**config.mk**
```make
export PLATFORM = ihp-sg13g2
export DESIGN_NAME = hazard_forward_unit_flat
export DESIGN_NICKNAME = d
export VERILOG_FILES = /design/src/rtl/hazard_forward_unit_if.sv /design/src/rtl/hazard_forward_unit.sv /design/src/flat_wrapper.sv
export SDC_FILE = /design/constraint.sdc
export NUM_CORES = 1
export LEC_CHECK = 0
export CAP_MARGIN = 20
export CORE_AREA = 22 22 85 88
export DETAILED_ROUTE_END_ITERATION = 6
export DIE_AREA = 0 0 107 110
export DONT_BUFFER_PORTS = 1
export GPL_ROUTABILITY_DRIVEN = 1
export PLACE_DENSITY_LB_ADDON = 0.12
export SLEW_MARGIN = 40
export SYNTH_ARGS = -nofsm -noshare
export SYNTH_HDL_FRONTEND = slang
export SYNTH_SLANG_ARGS = --single-unit
```
**constraint.sdc**
```tcl
create_clock -name clk -period 2.3 [get_ports clk]
set_input_delay 0.23 -clock clk [delete_from_list [all_inputs] [get_ports clk]]
set_output_delay 0.23 -clock clk [all_outputs]
set_load 0.01 [all_outputs]
```
**src/rtl/hazard_forward_unit_if.sv**
```systemverilog
// Decode-side bundle for the hazard/forwarding unit: register numbers and write
// qualifiers from ID/EX/MEM/WB, plus the returned mux selects and stall controls.
interface hazard_forward_unit_if #(
  parameter int NUM_SRC = 2,
  parameter int REG_AW  = 5
);
  logic [NUM_SRC*REG_AW-1:0] src_num_ex;
  logic [NUM_SRC*REG_AW-1:0] src_num_id;
  logic [NUM_SRC-1:0]        src_used_id;
  logic [REG_AW-1:0]         dst_ex;
  logic                      wen_ex;
  logic                      load_ex;
  logic [REG_AW-1:0]         dst_mem;
  logic                      wen_mem;
  logic                      load_mem;
  logic [REG_AW-1:0]         dst_wb;
  logic                      wen_wb;
  logic                      mdu_issue_id;
  logic [REG_AW-1:0]         mdu_dst_id;
  logic [NUM_SRC*2-1:0]      fwd_sel;
  logic                      stall;
  logic                      bubble;
  logic                      mdu_busy;

  modport master (
    output src_num_ex, src_num_id, src_used_id, dst_ex, wen_ex, load_ex,
           dst_mem, wen_mem, load_mem, dst_wb, wen_wb, mdu_issue_id, mdu_dst_id,
    input  fwd_sel, stall, bubble, mdu_busy
  );

  modport slave (
    input  src_num_ex, src_num_id, src_used_id, dst_ex, wen_ex, load_ex,
           dst_mem, wen_mem, load_mem, dst_wb, wen_wb, mdu_issue_id, mdu_dst_id,
    output fwd_sel, stall, bubble, mdu_busy
  );
endinterface

```
**src/rtl/hazard_forward_unit.sv**
```systemverilog
// EX bypass select per source port, plus ID interlocks: load-use hold FSM and a
// one-entry scoreboard tracking the in-flight multi-cycle MDU result.
module hfu_src_lane #(
  parameter int REG_AW = 5
) (
  input  logic [REG_AW-1:0] src_ex_i,
  input  logic [REG_AW-1:0] src_id_i,
  input  logic              used_id_i,
  input  logic [REG_AW-1:0] dst_ex_i,
  input  logic [REG_AW-1:0] dst_mem_i,
  input  logic              wen_mem_i,
  input  logic              load_mem_i,
  input  logic [REG_AW-1:0] dst_wb_i,
  input  logic              wen_wb_i,
  input  logic [REG_AW-1:0] sb_reg_i,
  output logic [1:0]        sel_o,
  output logic              lu_match_o,
  output logic              sb_match_o
);
  // A load in MEM has no data yet, so only WB may supply it.
  always_comb begin
    sel_o = 2'b00;
    if (wen_mem_i && dst_mem_i != '0 && dst_mem_i == src_ex_i && !load_mem_i)
      sel_o = 2'b01;
    else if (wen_wb_i && dst_wb_i != '0 && dst_wb_i == src_ex_i)
      sel_o = 2'b10;
  end

  assign lu_match_o = used_id_i && (src_id_i == dst_ex_i);
  assign sb_match_o = used_id_i && (src_id_i == sb_reg_i);
endmodule

module hazard_forward_unit #(
  parameter int NUM_SRC  = 2,
  parameter int REG_AW   = 5,
  parameter int LOAD_LAT = 1,
  parameter int MDU_LAT  = 4
) (
  input  logic                  clk,
  input  logic                  rst,
  hazard_forward_unit_if.slave  bus
);
  localparam int LCW = $clog2(LOAD_LAT + 1);
  localparam int MCW = $clog2(MDU_LAT + 1);

  typedef enum logic [0:0] {IDLE, LOAD_HOLD} state_e;

  state_e              state_q, state_d;
  logic [LCW-1:0]      lcnt_q, lcnt_d;
  logic                sb_vld_q, sb_vld_d;
  logic [REG_AW-1:0]   sb_reg_q, sb_reg_d;
  logic [MCW-1:0]      mcnt_q, mcnt_d;

  logic [NUM_SRC-1:0][1:0] sel;
  logic [NUM_SRC-1:0]      lu_match, sb_match;
  logic                    lu_hit, sb_hit, ld_stall, stall;

  for (genvar i = 0; i < NUM_SRC; i++) begin : g_lane
    hfu_src_lane #(.REG_AW(REG_AW)) u_lane (
      .src_ex_i   (bus.src_num_ex[i*REG_AW +: REG_AW]),
      .src_id_i   (bus.src_num_id[i*REG_AW +: REG_AW]),
      .used_id_i  (bus.src_used_id[i]),
      .dst_ex_i   (bus.dst_ex),
      .dst_mem_i  (bus.dst_mem),
      .wen_mem_i  (bus.wen_mem),
      .load_mem_i (bus.load_mem),
      .dst_wb_i   (bus.dst_wb),
      .wen_wb_i   (bus.wen_wb),
      .sb_reg_i   (sb_reg_q),
      .sel_o      (sel[i]),
      .lu_match_o (lu_match[i]),
      .sb_match_o (sb_match[i])
    );
  end

  assign lu_hit = bus.load_ex && bus.wen_ex && (bus.dst_ex != '0) && (|lu_match);
  // A second MDU op must also wait: the scoreboard holds only one entry.
  assign sb_hit = sb_vld_q && ((|sb_match) || (bus.wen_ex && bus.dst_ex == sb_reg_q) ||
                               bus.mdu_issue_id);

  always_comb begin
    state_d  = state_q;
    lcnt_d   = lcnt_q;
    ld_stall = 1'b0;
    case (state_q)
      IDLE: begin
        if (lu_hit) begin
          ld_stall = 1'b1;
          if (LOAD_LAT > 1) begin
            state_d = LOAD_HOLD;
            lcnt_d  = LCW'(LOAD_LAT - 1);
          end
        end
      end
      LOAD_HOLD: begin
        ld_stall = 1'b1;
        lcnt_d   = lcnt_q - LCW'(1);
        if (lcnt_q == LCW'(1)) state_d = IDLE;
      end
      default: state_d = IDLE;
    endcase
  end

  assign stall = ld_stall || sb_hit;

  // The MDU counts down even while the pipe is stalled; it runs on its own.
  always_comb begin
    sb_vld_d = sb_vld_q;
    sb_reg_d = sb_reg_q;
    mcnt_d   = mcnt_q;
    if (sb_vld_q) begin
      mcnt_d = mcnt_q - MCW'(1);
      if (mcnt_q == MCW'(1)) sb_vld_d = 1'b0;
    end else if (bus.mdu_issue_id && !stall && bus.mdu_dst_id != '0) begin
      sb_vld_d = 1'b1;
      sb_reg_d = bus.mdu_dst_id;
      mcnt_d   = MCW'(MDU_LAT);
    end
  end

  always_ff @(posedge clk) begin
    if (rst) begin
      state_q  <= IDLE;
      lcnt_q   <= '0;
      sb_vld_q <= 1'b0;
      sb_reg_q <= '0;
      mcnt_q   <= '0;
    end else begin
      state_q  <= state_d;
      lcnt_q   <= lcnt_d;
      sb_vld_q <= sb_vld_d;
      sb_reg_q <= sb_reg_d;
      mcnt_q   <= mcnt_d;
    end
  end

  assign bus.fwd_sel  = sel;
  assign bus.stall    = stall;
  assign bus.bubble   = stall;
  assign bus.mdu_busy = sb_vld_q;
endmodule

```
**src/flat_wrapper.sv**
```systemverilog
// flat-port wrapper written by rule: the top's interface ports become plain ports
module hazard_forward_unit_flat 
#(
  parameter int NUM_SRC  = 2,
  parameter int REG_AW   = 5,
  parameter int LOAD_LAT = 1,
  parameter int MDU_LAT  = 4
)
  (clk, rst, bus_src_num_ex, bus_src_num_id, bus_src_used_id, bus_dst_ex, bus_wen_ex, bus_load_ex, bus_dst_mem, bus_wen_mem, bus_load_mem, bus_dst_wb, bus_wen_wb, bus_mdu_issue_id, bus_mdu_dst_id, bus_fwd_sel, bus_stall, bus_bubble, bus_mdu_busy);
  hazard_forward_unit_if #(.NUM_SRC(NUM_SRC), .REG_AW(REG_AW)) bus_i ();
  input  logic clk;
  input  logic rst;
  input wire logic [$bits(bus_i.src_num_ex)-1:0] bus_src_num_ex;
  input wire logic [$bits(bus_i.src_num_id)-1:0] bus_src_num_id;
  input wire logic [$bits(bus_i.src_used_id)-1:0] bus_src_used_id;
  input wire logic [$bits(bus_i.dst_ex)-1:0] bus_dst_ex;
  input wire logic [$bits(bus_i.wen_ex)-1:0] bus_wen_ex;
  input wire logic [$bits(bus_i.load_ex)-1:0] bus_load_ex;
  input wire logic [$bits(bus_i.dst_mem)-1:0] bus_dst_mem;
  input wire logic [$bits(bus_i.wen_mem)-1:0] bus_wen_mem;
  input wire logic [$bits(bus_i.load_mem)-1:0] bus_load_mem;
  input wire logic [$bits(bus_i.dst_wb)-1:0] bus_dst_wb;
  input wire logic [$bits(bus_i.wen_wb)-1:0] bus_wen_wb;
  input wire logic [$bits(bus_i.mdu_issue_id)-1:0] bus_mdu_issue_id;
  input wire logic [$bits(bus_i.mdu_dst_id)-1:0] bus_mdu_dst_id;
  output wire logic [$bits(bus_i.fwd_sel)-1:0] bus_fwd_sel;
  output wire logic [$bits(bus_i.stall)-1:0] bus_stall;
  output wire logic [$bits(bus_i.bubble)-1:0] bus_bubble;
  output wire logic [$bits(bus_i.mdu_busy)-1:0] bus_mdu_busy;
  assign bus_i.src_num_ex = bus_src_num_ex;
  assign bus_i.src_num_id = bus_src_num_id;
  assign bus_i.src_used_id = bus_src_used_id;
  assign bus_i.dst_ex = bus_dst_ex;
  assign bus_i.wen_ex = bus_wen_ex;
  assign bus_i.load_ex = bus_load_ex;
  assign bus_i.dst_mem = bus_dst_mem;
  assign bus_i.wen_mem = bus_wen_mem;
  assign bus_i.load_mem = bus_load_mem;
  assign bus_i.dst_wb = bus_dst_wb;
  assign bus_i.wen_wb = bus_wen_wb;
  assign bus_i.mdu_issue_id = bus_mdu_issue_id;
  assign bus_i.mdu_dst_id = bus_mdu_dst_id;
  assign bus_fwd_sel = bus_i.fwd_sel;
  assign bus_stall = bus_i.stall;
  assign bus_bubble = bus_i.bubble;
  assign bus_mdu_busy = bus_i.mdu_busy;
  hazard_forward_unit #(.NUM_SRC(NUM_SRC), .REG_AW(REG_AW), .LOAD_LAT(LOAD_LAT), .MDU_LAT(MDU_LAT)) u_core (.clk(clk), .rst(rst), .bus(bus_i));
endmodule
```
==> impl_summary.txt, run 1 <==
----------------------------------------------------
[Global route]
  Vias in the first global route ... 919
  Aggregate global-route resource usage ... 5.22%
  Wire length of the first global-routing pass ... 6540 um
  Grt ovf ... 0
  Largest net degree at the start of global routing ... 12
  Number of antenna violations at the first check in global routing ... 0

[Finish]
  Summed area of non-filler cells in the final layout ... 1990 um2
  Most frequent standard cell in the layout excluding fill and tap cells ... sg13g2_xor2_1
  Layout cell share with drive strength beyond 1 ... roughly 2.2%
  Commonest non-fill, non-tap cells in the layout ... sg13g2_xor2_1 (34), sg13g2_xnor2_1 (12), sg13g2_dfrbpq_1 (11), sg13g2_tiehi (11), sg13g2_nor4_1 (10)
  Number of nets in the final layout ... 187
  Antenna diodes ... 0
  Non-filler instance count after layout ... 136
  Area overhead of the layout relative to synthesis ... 3.98%
  End-of-flow core utilization ... between 40% and 50%

[Die]
  Die outline width ... about 110 um
  Area of the die ... 11,800 um2
  Number of rows in the core area ... 17
  Initial Utilization ... 47.4%
  Well Taps ... 0
  Die height ... 110 um
  Core outline area ... 4040 um2
  Count of boundary I/O pins ... 57

[Hold path]
  Hold path cells ... 1
  Hold path startpoint ... rst
  Worst Hold Path EP ... u_core.sb_reg_q[4]$_SDFFE_PP0P_
  Worst hold-check path type ... primary input to flop

[STA]
  Number of max-fanout violations in the final report ... 0
  Maximum clock rate ... between 700 and 800 MHz
  Time the final worst path needs with I/O delays and setup ... around 1.3 ns
  RSZ-0062 raised after global routing ... false
  Setup clock skew after layout ... 0.00115 ns
  Endpoints failing setup ... 0
  Hold Slack ... 0.112 ns
  Max Transition Viols Final ... 0
  Worst slew pin tran ... ~0.42 ns
  Total Neg Setup Slack ... 0 ns
  Worst rel slew slack ... 83.2%
  Period utilisation layout ... 58.2%
  Endpoints failing hold ... 0

[Setup path]
  Launching element type of the critical path ... primary input
  Critical Path Sink Type ... flop
  CP arrival ... about 1.4 ns
  Startpoint of the worst register-to-register path ... u_core.bus.mdu_busy$_SDFF_PP0_
  Maximum net fanout on the critical path ... 7
  Worst-case reg-to-reg path depth ... 4
  Data required time at the worst endpoint ... 2.36 ns
  Endpoint of the lowest-slack register-to-register path ... u_core.sb_reg_q[0]$_SDFFE_PP0P_
  Slack of the worst reg-to-reg path ... roughly 1.3 ns
  Worst setup path class ... primary input to flop

[Logic synthesis]
  Warnings, synthesis ... 1
  Post-Syn Instances ... 125
  Avg Synthesized Cell Area ... 15.3 um2
  Register area share after synthesis ... 28.2%
  Synthesized area ... 1910 um2
  Post-synthesis register bit count ... 11
  Number of different library cells in the post-synthesis netlist ... 24

[Placed design]
  Area post-placement ... 1960 um2
  Number of port buffers ... 0
  Placed Cells incl. Taps ... 132
  HPWL reported at the end of detailed placement ... 3940 um
  Placer congestion estimate ... 0.523

[Power and ir drop]
  Fraction of power spent switching nets ... 18.5%
  Worst voltage drop across the vdd grid ... 0.00159 V
  Clock Power Share ... 15.4%
  Switching pwr ... slightly below 0.00008 W
  Combinational group share of total power ... a little under a fifth
  Cell leakage power ... ~130 nW
  Cell internal power dissipation ... 0.000349 W
  Sequential cell fraction of total power ... 65.9%
  Pwr dens ... around 220 nW/um2

[Run status]
  Run status ... finished, final reports clean

[CTS]
  Post-cts gate resize count ... 0
  Clock Latency Late Sink ... ~0.16 ns
  Clk root buf ... sg13g2_buf_2
  Clock buffers created by TritonCTS ... 3
  Deepest level of the CTS H-tree ... 1
  Post CTS Setup Buffer Count ... 0
  Number of hold buffers added after cts ... 0
  Clock slew at the register clock pins of the worst setup and hold paths ... ~0.060 ns
  CTS tree ... done
  Total clock sinks ... 11
  Max Buffers Root-to-Sink ... 2

[Detailed routing]
  DRC violation count after routing ... 0
  Drt initial violations ... 39
  Metal4 Wirelength ... between 90 and 100 um
  WL Metal2 ... ~2400 um
  Count of antenna-violating nets left after detailed routing ... 0
  DRT Wirelength ... 4380 um
  Routed vias/inst ... 6.17
  Metal3 layer wire length in the routed design ... approximately 1900 um
  Number of detailed-routing iterations run before antenna repair ... 4
  Vias post-DR ... 839
  Final routed wire length divided by cell count ... 32.2 um

[Flow run]
  Max Cap Viol ... 0

----------------------------------------------------
Yosys cell counts:
cell	n	area share, %
sg13g2_dfrbpq_1	11	28
sg13g2_xor2_1	34	26
sg13g2_nand3b_1	1	0.66
sg13g2_nand3_1	6	2.8
sg13g2_nor2_1	4	1.5
sg13g2_and2_1	2	0.95
sg13g2_a22oi_1	1	0.57
sg13g2_mux2_1	5	4.7
sg13g2_nand2_1	1	0.38
sg13g2_a221oi_1	1	0.76
sg13g2_nand4_1	1	0.57
sg13g2_nor4_1	10	5.7
sg13g2_buf_4	1	0.76
sg13g2_nor2b_1	6	2.8
sg13g2_buf_1	2	0.76
sg13g2_xnor2_1	12	9.1
sg13g2_nor3_1	2	0.95
sg13g2_o21ai_1	7	3.3
sg13g2_inv_1	3	0.85
sg13g2_tiehi	1	0.38
sg13g2_nand2b_1	3	1.4
sg13g2_a21o_1	2	1.3
sg13g2_or4_1	5	3.8
sg13g2_a21oi_1	4	1.9
metrics by stage:
| stage | setup WS [ns] | total power (W) |
|---|---|---|
| floorplan | 1.12 | 0.000358 |
| global placement | 0.826 | 0.000365 |
| detailed placement | 0.794 | 0.000366 |
| CTS | 0.950 | 0.000432 |
| global route | 0.824 | 0.000447 |
| finish | 0.962 | 0.000428 |
power groups by stage:
stage,registers [W],logic (W),clock network [W]
global route,0.000283,0.0000880,0.0000761
floorplan,0.000285,0.0000737,0
CTS,0.000283,0.0000793,0.0000698
global placement,0.000287,0.0000773,0
finish,0.000282,0.0000798,0.0000661
detailed placement,0.000288,0.0000788,0
flip-flops by register name, summed over array words and instances, names as in the netlist:
| register | flops |
|---|---|
| u_core.mcnt_q | 3 |
| u_core.sb_reg_q | 5 |
| u_core.bus.mdu_busy | 1 |
| u_core.state_q | 1 |
| u_core.lcnt_q | 1 |
layout make-up:
type / instances / area, um2
Inverter: 3 / 16.3
Fill cell: 239 / 2050
Clock buffer: 3 / 27.2
Clock inverter: 1 / 5.44
Multi-Input combinational cell: 107 / 1320
Tie cell: 11 / 79.8
Sequential cell: 11 / 539
worst max-delay path: stages:
cell and delay (ns):
sg13g2_xor2_1 0.09, sg13g2_nor4_1 0.18, sg13g2_a22oi_1 0.18, sg13g2_o21ai_1 0.39, sg13g2_mux2_1 0.25, sg13g2_nor2b_1 0.07
cells by family after synthesis:
kind of cell,synth area share [%]
xor+xnor,34.9
simple gates,21.6
compound gates,7.87
flops,28.2
buf+inv,2.37
mux,4.74
other cells,0.379
how the worst max path moves through the flow:
stage / start / end / depth (start not counted)
2_1_floorplan: bus_src_num_id[7] / u_core.sb_reg_q[1]$_SDFFE_PP0P_ / 7
3_3_place_gp: bus_src_num_id[7] / u_core.sb_reg_q[4]$_SDFFE_PP0P_ / 6
3_5_place_dp: bus_src_num_id[9] / u_core.sb_reg_q[0]$_SDFFE_PP0P_ / 6
4_1_cts: u_core.sb_reg_q[2]$_SDFFE_PP0P_ / bus_stall / 5
5_1_grt: u_core.sb_reg_q[2]$_SDFFE_PP0P_ / bus_stall / 5
6_report: bus_src_num_id[9] / u_core.sb_reg_q[0]$_SDFFE_PP0P_ / 6
routing by layer:
| layer | track usage [%] | part of all wire (%) |
|---|---|---|
| Metal5 | 0 | 0 |
| Metal4 | 0.0408 | 2.1 |
| Metal3 | 7.71 | 44 |
| Metal2 | 13.8 | 54 |
(Power assumes the default switching activity.)
==> run 2, diff against run 1 <==
==> constraint.sdc (replaced) <==
create_clock -name clk -period 1.1 [get_ports clk]
set_input_delay 0.11 -clock clk [delete_from_list [all_inputs] [get_ports clk]]
set_output_delay 0.11 -clock clk [all_outputs]
set_load 0.01 [all_outputs]
==> run 2 against run 1 <==
Net effect: non-clock buffer count is 15 higher; total power is 120% higher; wire length is 2.2% higher; clock power is 110% higher; flip-flop and latch count stayed put; final area is 8.6% higher; core utilization is 4.2 points higher; clock skew is 0.0041 ns higher; sequential share of layout area is 1.8 points lower; first-iteration DRC count is 2.6% higher.
==> impl_summary.txt, run 2 (synthesized netlist as in run 1, its figures left out) <==
----------------------------------------------------
[Flow run]
  Max Cap Viol ... 0 (unchanged)

[CTS]
  Clock Latency Late Sink ... 0.16 ns (about the same)
  Clock buffers created by TritonCTS ... 3 (unchanged)
  Clock slew at the register clock pins of the worst setup and hold paths ... 0.07 ns (about the same)
  Deepest level of the CTS H-tree ... 1 (unchanged)
  Total clock sinks ... 11 (unchanged)
  CTS tree ... done
  Max Buffers Root-to-Sink ... 2 (unchanged)
  Clk root buf ... sg13g2_buf_2

[Finish]
  Antenna diodes ... 0 (unchanged)
  Number of filler cells placed in the layout ... 250 (+4.6%)
  Largest register by flop count ... u_core.sb_reg_q
  Number of nets in the final layout ... 202 (+8.0%)
  Non-filler instance count after layout ... 151 (+11%)
  Area overhead of the layout relative to synthesis ... 12.9%
  Commonest non-fill, non-tap cells in the layout ... sg13g2_xor2_1 (34), sg13g2_xnor2_1 (12), sg13g2_buf_1 (12)
  Area taken by flip-flops and latches ... 546 um2 (+1.3%)
  Largest registers ... u_core.sb_reg_q x5, u_core.mcnt_q x3
  Number of flip-flops under the largest register name ... 5 (unchanged)
  Most frequent standard cell in the layout excluding fill and tap cells ... sg13g2_xor2_1
  Total area of multi-input combinational cells ... 1360 um2 (+2.6%)
  Layout cell share with drive strength beyond 1 ... 7.95% (+5.7 points)

[Die]
  Core outline area ... 4040 um2 (unchanged)
  Number of rows in the core area ... 17 (unchanged)
  Die height ... 110 um (unchanged)
  Initial Utilization ... 47.4% (unchanged)
  Area of the die ... 11,800 um2 (unchanged)
  Count of boundary I/O pins ... 57 (unchanged)
  Die outline width ... 107 um (unchanged)
  Well Taps ... 0 (unchanged)

[STA]
  Maximum clock rate ... between 900 and 1000 MHz
  Time the final worst path needs with I/O delays and setup ... between 1 and 1.5 ns
  Hold Slack ... 0.0483 ns (-0.0639 ns)
  Number of max-fanout violations in the final report ... 0 (unchanged)
  RSZ-0062 raised after global routing ... true
  Final worst-path setup slack ... 0.0266 ns (-0.935 ns)
  Endpoints failing hold ... 0 (unchanged)
  Setup clock skew after layout ... 0.00525 ns (+0.00410 ns)
  Max Transition Viols Final ... 0 (unchanged)
  Worst rel slew slack ... 89.8% (+6.5 points)
  Period utilisation layout ... 97.6%
  Total Neg Setup Slack ... 0 ns (unchanged)
  Endpoints failing setup ... 0 (unchanged)
  Worst slew pin tran ... 0.256 ns (-0.164 ns)

[Detailed routing]
  DRC violation count after routing ... 0 (unchanged)
  Drt initial violations ... 40 (+2.6%)
  Final routed wire length divided by cell count ... 29.7 um (-7.9%)
  Vias post-DR ... 900 (+7.3%)
  DRT Wirelength ... 4480 um (+2.2%)
  Number of detailed-routing iterations run before antenna repair ... 4 (unchanged)
  Routed vias/inst ... 5.96 (-3.4%)
  Count of antenna-violating nets left after detailed routing ... 0 (unchanged)

[Placed design]
  HPWL reported at the end of detailed placement ... 3940 um (-0.25%)
  Setup Slack @ Placement ... -0.0300 ns (-0.824 ns)
  Placed Cells incl. Taps ... 142 (+7.6%)
  Number of port buffers ... 0 (unchanged)
  Placer congestion estimate ... 0.527 (+0.69%)

[Power and ir drop]
  Combinational group share of total power ... 21.3% (+2.7 points)
  Fraction of power spent switching nets ... 19.3% (+0.78 points)
  Total chip power ... 0.000924 W (+120%)
  Clock Power Share ... 15.1% (-0.3 points)
  Worst voltage drop across the vdd grid ... 0.00338 V (+110%)
  Pwr dens ... 427 nW/um2 (+99%)
  Sequential cell fraction of total power ... 63.6% (-2.3 points)
  Cell internal power dissipation ... 0.000745 W (+110%)
  Cell leakage power ... 123 nW (-8.4%)
  Switching pwr ... 0.000178 W (+120%)

[Setup path]
  Data required time at the worst endpoint ... 0.99 ns (-1.37 ns)
  Combined buffer and inverter count along the critical path ... 0 (unchanged)
  Critical Path Slowest Stage Cell ... sg13g2_dfrbpq_2
  CP arrival ... 0.96 ns (-0.43 ns)
  Launching element type of the critical path ... flop
  Critical path's largest stage delay ... 0.22 ns (-0.17 ns)
  Cell type group with the largest total delay on the critical path ... simple AND/OR/NAND/NOR gates
  Worst setup path class ... flop to output pin
  Critical Path Sink Type ... output pin
  Worst-path cell chain ... xor2_1, nor4_2, nand3_1, nand4_1, a21o_2
  Maximum net fanout on the critical path ... 4 (-3)

[Global route]
  Number of antenna violations at the first check in global routing ... 0 (unchanged)
  Wire length of the first global-routing pass ... 6690 um (+2.3%)
  Grt ovf ... 0 (unchanged)
  Vias in the first global route ... 972 (+5.8%)
  Largest net degree at the start of global routing ... 10 (-2)
  Aggregate global-route resource usage ... 5.30% (+0.081 points)

[Hold path]
  Worst hold-check path type ... primary input to flop

[Run status]
  Run status ... finished, final reports clean

----------------------------------------------------
run 2: cell types whose count changed in the layout (fill, tap and decap cells not counted):
cell / before / now
sg13g2_dlygate4sd3_1: 0 / 2
sg13g2_buf_2: 3 / 4
sg13g2_a21o_2: 0 / 1
sg13g2_nor4_2: 0 / 3
sg13g2_nor4_1: 10 / 7
sg13g2_a21o_1: 2 / 1
sg13g2_buf_1: 0 / 12
sg13g2_dfrbpq_2: 0 / 4
sg13g2_dfrbpq_1: 11 / 7
run 2: area by class of cell:
cell class	count	share of cell area, %
Timing Repair Buffer	15	5.96
Inverter	3	0.756
Tie cell	11	3.69
Clock inverter	1	0.252
Sequential cell	11	25.3
Multi-Input combinational cell	107	62.8
Clock buffer	3	1.26
run 2: worst register-to-register path, stage by stage (launching register included):
cell and delay, ns:
sg13g2_dfrbpq_1 0.22, sg13g2_nor3_1 0.13, sg13g2_o21ai_1 0.06, sg13g2_buf_2 0.12, sg13g2_mux2_1 0.15, sg13g2_nor2b_1 0.09
run 2: per-layer routing:
metal | GRT usage, % | wire (um)
Metal2 | 13.7 | 2470
Metal3 | 8.09 | 1970
Metal4 | 0.0408 | 32
Metal5 | 0 | 7
run 2: power by group through the flow:
stage | sequential (W) | clock (W) | combinational (W)
floorplan | 0.000595 | 0 | 0.000154
global placement | 0.000595 | 0 | 0.000175
detailed placement | 0.000595 | 0 | 0.000177
CTS | 0.000587 | 0.000146 | 0.000195
global route | 0.000589 | 0.000159 | 0.000217
finish | 0.000588 | 0.000139 | 0.000197
run 2: per-stage QoR:
| step | utilization (%) | cell area, um2 |
|---|---|---|
| finish | 53.5 | 2160 |
| global route | 53.5 | 2160 |
| CTS | 53.3 | 2150 |
| detailed placement | 50.3 | 2030 |
| global placement | 50.3 | 2030 |
| floorplan | - | 1990 |
run 2: timing repair:
action | CTS | global route
resized for setup | 8 | 0
hold buffers | 2 | 0
endpoints found under the setup margin | 2 | 2
endpoints found under the hold margin | 9 | 0
setup buffers | 2 | 0
pin swaps | 5 | 1
run 2: final timing paths:
kind | cells past startpoint | slack [ns] | from | to
worst min register to register | 1 | 0.29 | u_core.lcnt_q$_SDFFE_PP0P_ | u_core.state_q$_SDFF_PP0_
worst max-delay path | 5 | 0.03 | u_core.sb_reg_q[1]$_SDFFE_PP0P_ | bus_stall
worst max register to register | 5 | 0.21 | u_core.state_q$_SDFF_PP0_ | u_core.sb_reg_q[4]$_SDFFE_PP0P_
worst min-delay path | 2 | 0.05 | rst | u_core.mcnt_q[2]$_SDFFE_PP0P_
==> run 3, diff against run 2 <==
--- a/config.mk
+++ b/config.mk
@@ -6,13 +6,14 @@
 export NUM_CORES = 1
 export LEC_CHECK = 0
 export CAP_MARGIN = 20
-export CORE_AREA = 22 22 85 88
+export CORE_AREA = 20 20 83 86
 export DETAILED_ROUTE_END_ITERATION = 6
-export DIE_AREA = 0 0 107 110
+export DIE_AREA = 0 0 103 106
 export DONT_BUFFER_PORTS = 1
 export GPL_ROUTABILITY_DRIVEN = 1
 export PLACE_DENSITY_LB_ADDON = 0.12
 export SLEW_MARGIN = 40
 export SYNTH_ARGS = -nofsm -noshare
 export SYNTH_HDL_FRONTEND = slang
+export SYNTH_HIERARCHICAL = 1
 export SYNTH_SLANG_ARGS = --single-unit
==> run 3 against run 2 <==
Net effect: the run now ends with setup timing unresolved; total power rose by 2.9%; sequential power increased by 0.7%; clock power is essentially flat; final cell count rose by 19%; synthesized cell count increased by 18%; largest power group unchanged; worst hold slack got worse by 0.0020 ns; core utilization grew 11 points; final area increased by 13%; non-clock buffer count rose by 7; wire length is 7.3% higher; critical path depth grew 5; highest routed layer is now Metal4.
==> impl_summary.txt, run 3 <==
----------------------------------------------------
[Run status]
  Run status ... finished with violations
  Violations in the final reports ... setup timing

[Die]
  Initial Utilization ... 56.3% (+8.9 points)
  Core outline area ... 3770 um2 (-6.6%)
  Number of rows in the core area ... 16 (-1)
  Die outline width ... 103 um (-3.7%)
  Count of boundary I/O pins ... 57 (unchanged)
  Well Taps ... 0 (unchanged)
  Area of the die ... 10,900 um2 (-7.2%)
  Die height ... 106 um (-3.6%)

[CTS]
  Clock Latency Late Sink ... 0.16 ns (about the same)
  Total clock sinks ... 11 (unchanged)
  Clock slew at the register clock pins of the worst setup and hold paths ... 0.06 ns (about the same)
  Deepest level of the CTS H-tree ... 1 (unchanged)
  Clock buffers created by TritonCTS ... 3 (unchanged)
  Max Buffers Root-to-Sink ... 2 (unchanged)
  Clk root buf ... sg13g2_buf_2
  CTS tree ... done

[Detailed routing]
  DRT Wirelength ... 4810 um (+7.3%)
  Count of antenna-violating nets left after detailed routing ... 0 (unchanged)
  Number of detailed-routing iterations run before antenna repair ... 4 (unchanged)
  Vias post-DR ... 1,104 (+23%)
  Drt initial violations ... 32 (-20%)
  DRC violation count after routing ... 0 (unchanged)
  Final routed wire length divided by cell count ... 26.9 um (-9.4%)
  Routed vias/inst ... 6.17 (+3.5%)

[Finish]
  Area overhead of the layout relative to synthesis ... 14.6%
  Largest register by flop count ... u_core/sb_reg_q
  Most frequent standard cell in the layout excluding fill and tap cells ... sg13g2_xor2_1
  Number of filler cells placed in the layout ... 216 (-14%)
  Number of nets in the final layout ... 230 (+14%)
  Number of flip-flops under the largest register name ... 5 (unchanged)
  Largest registers ... u_core/sb_reg_q x5, u_core/mcnt_q x3
  Commonest non-fill, non-tap cells in the layout ... sg13g2_xor2_1 (28), sg13g2_buf_1 (16), sg13g2_xnor2_1 (14)
  Layout cell share with drive strength beyond 1 ... 12.8% (+4.9 points)
  Antenna diodes ... 0 (unchanged)

[Setup path]
  Cell type group with the largest total delay on the critical path ... simple AND/OR/NAND/NOR gates
  Worst setup path class ... flop to flop
  Critical Path Sink Type ... flop
  Data required time at the worst endpoint ... 1.14 ns (+0.15 ns)
  Launching element type of the critical path ... flop
  Critical path's largest stage delay ... 0.22 ns (about the same)
  Worst-path cell chain ... xor2_1, nor4_1, and3_1, nor3_2, nor2b_1, a221oi_1, buf_2, buf_1, a21o_1, a21oi_1
  Combined buffer and inverter count along the critical path ... 2 (+2)
  Maximum net fanout on the critical path ... 4 (unchanged)
  CP arrival ... 1.34 ns (+0.38 ns)
  Critical Path Slowest Stage Cell ... sg13g2_dfrbpq_2

[Logic synthesis]
  Register area share after synthesis ... 25.4% (-2.8 points)
  Post-synthesis register bit count ... 11 (unchanged)
  Synth Flop Type ... sg13g2_dfrbpq_1
  Area fraction of the dominant cell type after synthesis ... 25.4% (-2.8 points)
  Most area-hungry cell type in the Yosys netlist ... sg13g2_dfrbpq_1
  Most common cell in the netlist ... sg13g2_xor2_1
  List of most frequent post-synthesis cells ... sg13g2_xor2_1 (28), sg13g2_xnor2_1 (14), sg13g2_dfrbpq_1 (11), sg13g2_nand2b_1 (8), sg13g2_nor4_1 (8)
  Avg Synthesized Cell Area ... 14.3 um2 (-6.3%)
  Area contributors post-synth ... sg13g2_dfrbpq_1 (25%), sg13g2_xor2_1 (19%), sg13g2_xnor2_1 (9.6%)
  Synthesized area ... 2120 um2 (+11%)
  Warnings, synthesis ... 6 (+5)
  Post-Syn Instances ... 148 (+18%)
  Number of different library cells in the post-synthesis netlist ... 28 (+17%)

[Power and ir drop]
  Worst voltage drop across the vdd grid ... 0.00532 V (+58%)
  Clock Power Share ... 14.7% (-0.4 points)
  Cell internal power dissipation ... 0.000755 W (+1.3%)
  Combinational group share of total power ... 23.0% (+1.7 points)
  Pwr dens ... 391 nW/um2 (-8.6%)
  Switching pwr ... 0.000196 W (+9.8%)
  Fraction of power spent switching nets ... 20.6% (+1.3 points)
  Cell leakage power ... 93.0 nW (-24%)
  Sequential cell fraction of total power ... 62.3% (-1.3 points)

[Global route]
  Largest net degree at the start of global routing ... 11 (+1)
  Aggregate global-route resource usage ... 5.76% (+0.46 points)
  Grt ovf ... 0 (unchanged)
  Number of antenna violations at the first check in global routing ... 0 (unchanged)
  Vias in the first global route ... 1,046 (+7.6%)
  Wire length of the first global-routing pass ... 6900 um (+3.2%)

[STA]
  Time the final worst path needs with I/O delays and setup ... 1.29 ns (+0.219 ns)
  Worst rel slew slack ... 90.0% (+0.22 points)
  Setup clock skew after layout ... 0.00134 ns (-0.00391 ns)
  Endpoints failing hold ... 0 (unchanged)
  Max Transition Viols Final ... 0 (unchanged)
  Endpoints failing setup ... 11 (+11)
  Total Neg Setup Slack ... -1.87 ns (-1.87 ns)
  Number of max-fanout violations in the final report ... 0 (unchanged)
  Final worst-path setup slack ... -0.193 ns (-0.219 ns)
  Hold Slack ... 0.0463 ns (-0.00197 ns)
  RSZ-0062 raised after global routing ... true
  Worst slew pin tran ... 0.251 ns (-0.00558 ns)
  Maximum clock rate ... 774 MHz (-17%)
  Period utilisation layout ... 118% (+20 points)

[Placed design]
  Placer congestion estimate ... 0.590 (+12%)
  Number of port buffers ... 0 (unchanged)
  HPWL reported at the end of detailed placement ... 4020 um (+2.2%)

[Hold path]
  Worst hold-check path type ... primary input to flop

[Flow run]
  Max Cap Viol ... 0 (unchanged)

----------------------------------------------------
[run 3: power by group through the flow]
stage,Clock (W),Combinational (W),Sequential [W]
3_3_place_gp,0,0.000185,0.000603
6_report,0.000139,0.000219,0.000592
3_5_place_dp,0,0.000191,0.000604
4_1_cts,0.000143,0.000205,0.000593
2_1_floorplan,0,0.000165,0.000598
5_1_grt,0.000162,0.000238,0.000593
[run 3: per-layer routing]
layer / wire length [um] / global-route usage [%] / up-vias
Metal1: - / - / 571
Metal2: 2470 / 14.0 / 507
Metal3: 2260 / 9.68 / 26
Metal4: 80 / 0 / 0
Metal5: 0 / 0 / -
[run 3: logic make-up after synthesis]
kind of cell / count (synthesis) / share of synthesized area, %
AOI/OAI and AO/OA: 19 / 9.66
xor gates and xnor gates: 42 / 28.7
buffers and inverters: 11 / 3.68
DFF: 11 / 25.4
muxes: 2 / 1.71
other: 1 / 0.342
and+or+nand+nor: 62 / 30.5
[run 3: final cells by class]
class / instances / area, um2 / area share (%)
Clock buffer: 3 / 27.2 / 1.12
Clock inverter: 1 / 5.44 / 0.224
Inverter: 6 / 34.5 / 1.42
Multi-Input combinational cell: 125 / 1530 / 63.0
Sequential cell: 11 / 546 / 22.4
Tie cell: 11 / 79.8 / 3.28
Timing Repair Buffer: 22 / 207 / 8.50
[run 3: timing repair]
item                                   4_1_cts  5_1_grt
gates cloned                                 0        0
gates resized for setup                      6        2
setup buffers                                4        3
endpoints found under the hold margin        5        3
hold buffers                                 2        1
pin swaps                                   10        8
setup endpoints to repair                   11       11
[run 3: worst paths after layout]
check                                        from                         endpoint  slack [ns]  cells past startpoint
setup / recovery  u_core/sb_reg_q[2]$_SDFFE_PP0P_    u_core/mcnt_q[0]$_SDFFE_PP0P_       -0.19                     10
hold / removal                   bus_mdu_issue_id  u_core/sb_reg_q[3]$_SDFFE_PP0P_        0.05                      2
setup reg to reg  u_core/sb_reg_q[2]$_SDFFE_PP0P_    u_core/mcnt_q[0]$_SDFFE_PP0P_       -0.19                     10
hold reg to reg     u_core/mcnt_q[2]$_SDFFE_PP0P_    u_core/mcnt_q[2]$_SDFFE_PP0P_        0.37                      2
[run 3: per-stage QoR]
step / total power (W) / instances / cell area, um2 / util, % / setup WS [ns]
2_1_floorplan: 0.000762 / 158 / 2210 / - / -0.0999
3_3_place_gp: 0.000789 / 165 / 2260 / 59.9 / -0.132
3_5_place_dp: 0.000794 / 165 / 2260 / 59.9 / -0.179
4_1_cts: 0.000941 / 175 / 2380 / 63.1 / -0.214
5_1_grt: 0.000993 / 179 / 2430 / 64.5 / -0.281
6_report: 0.000951 / 179 / 2430 / 64.5 / -0.193
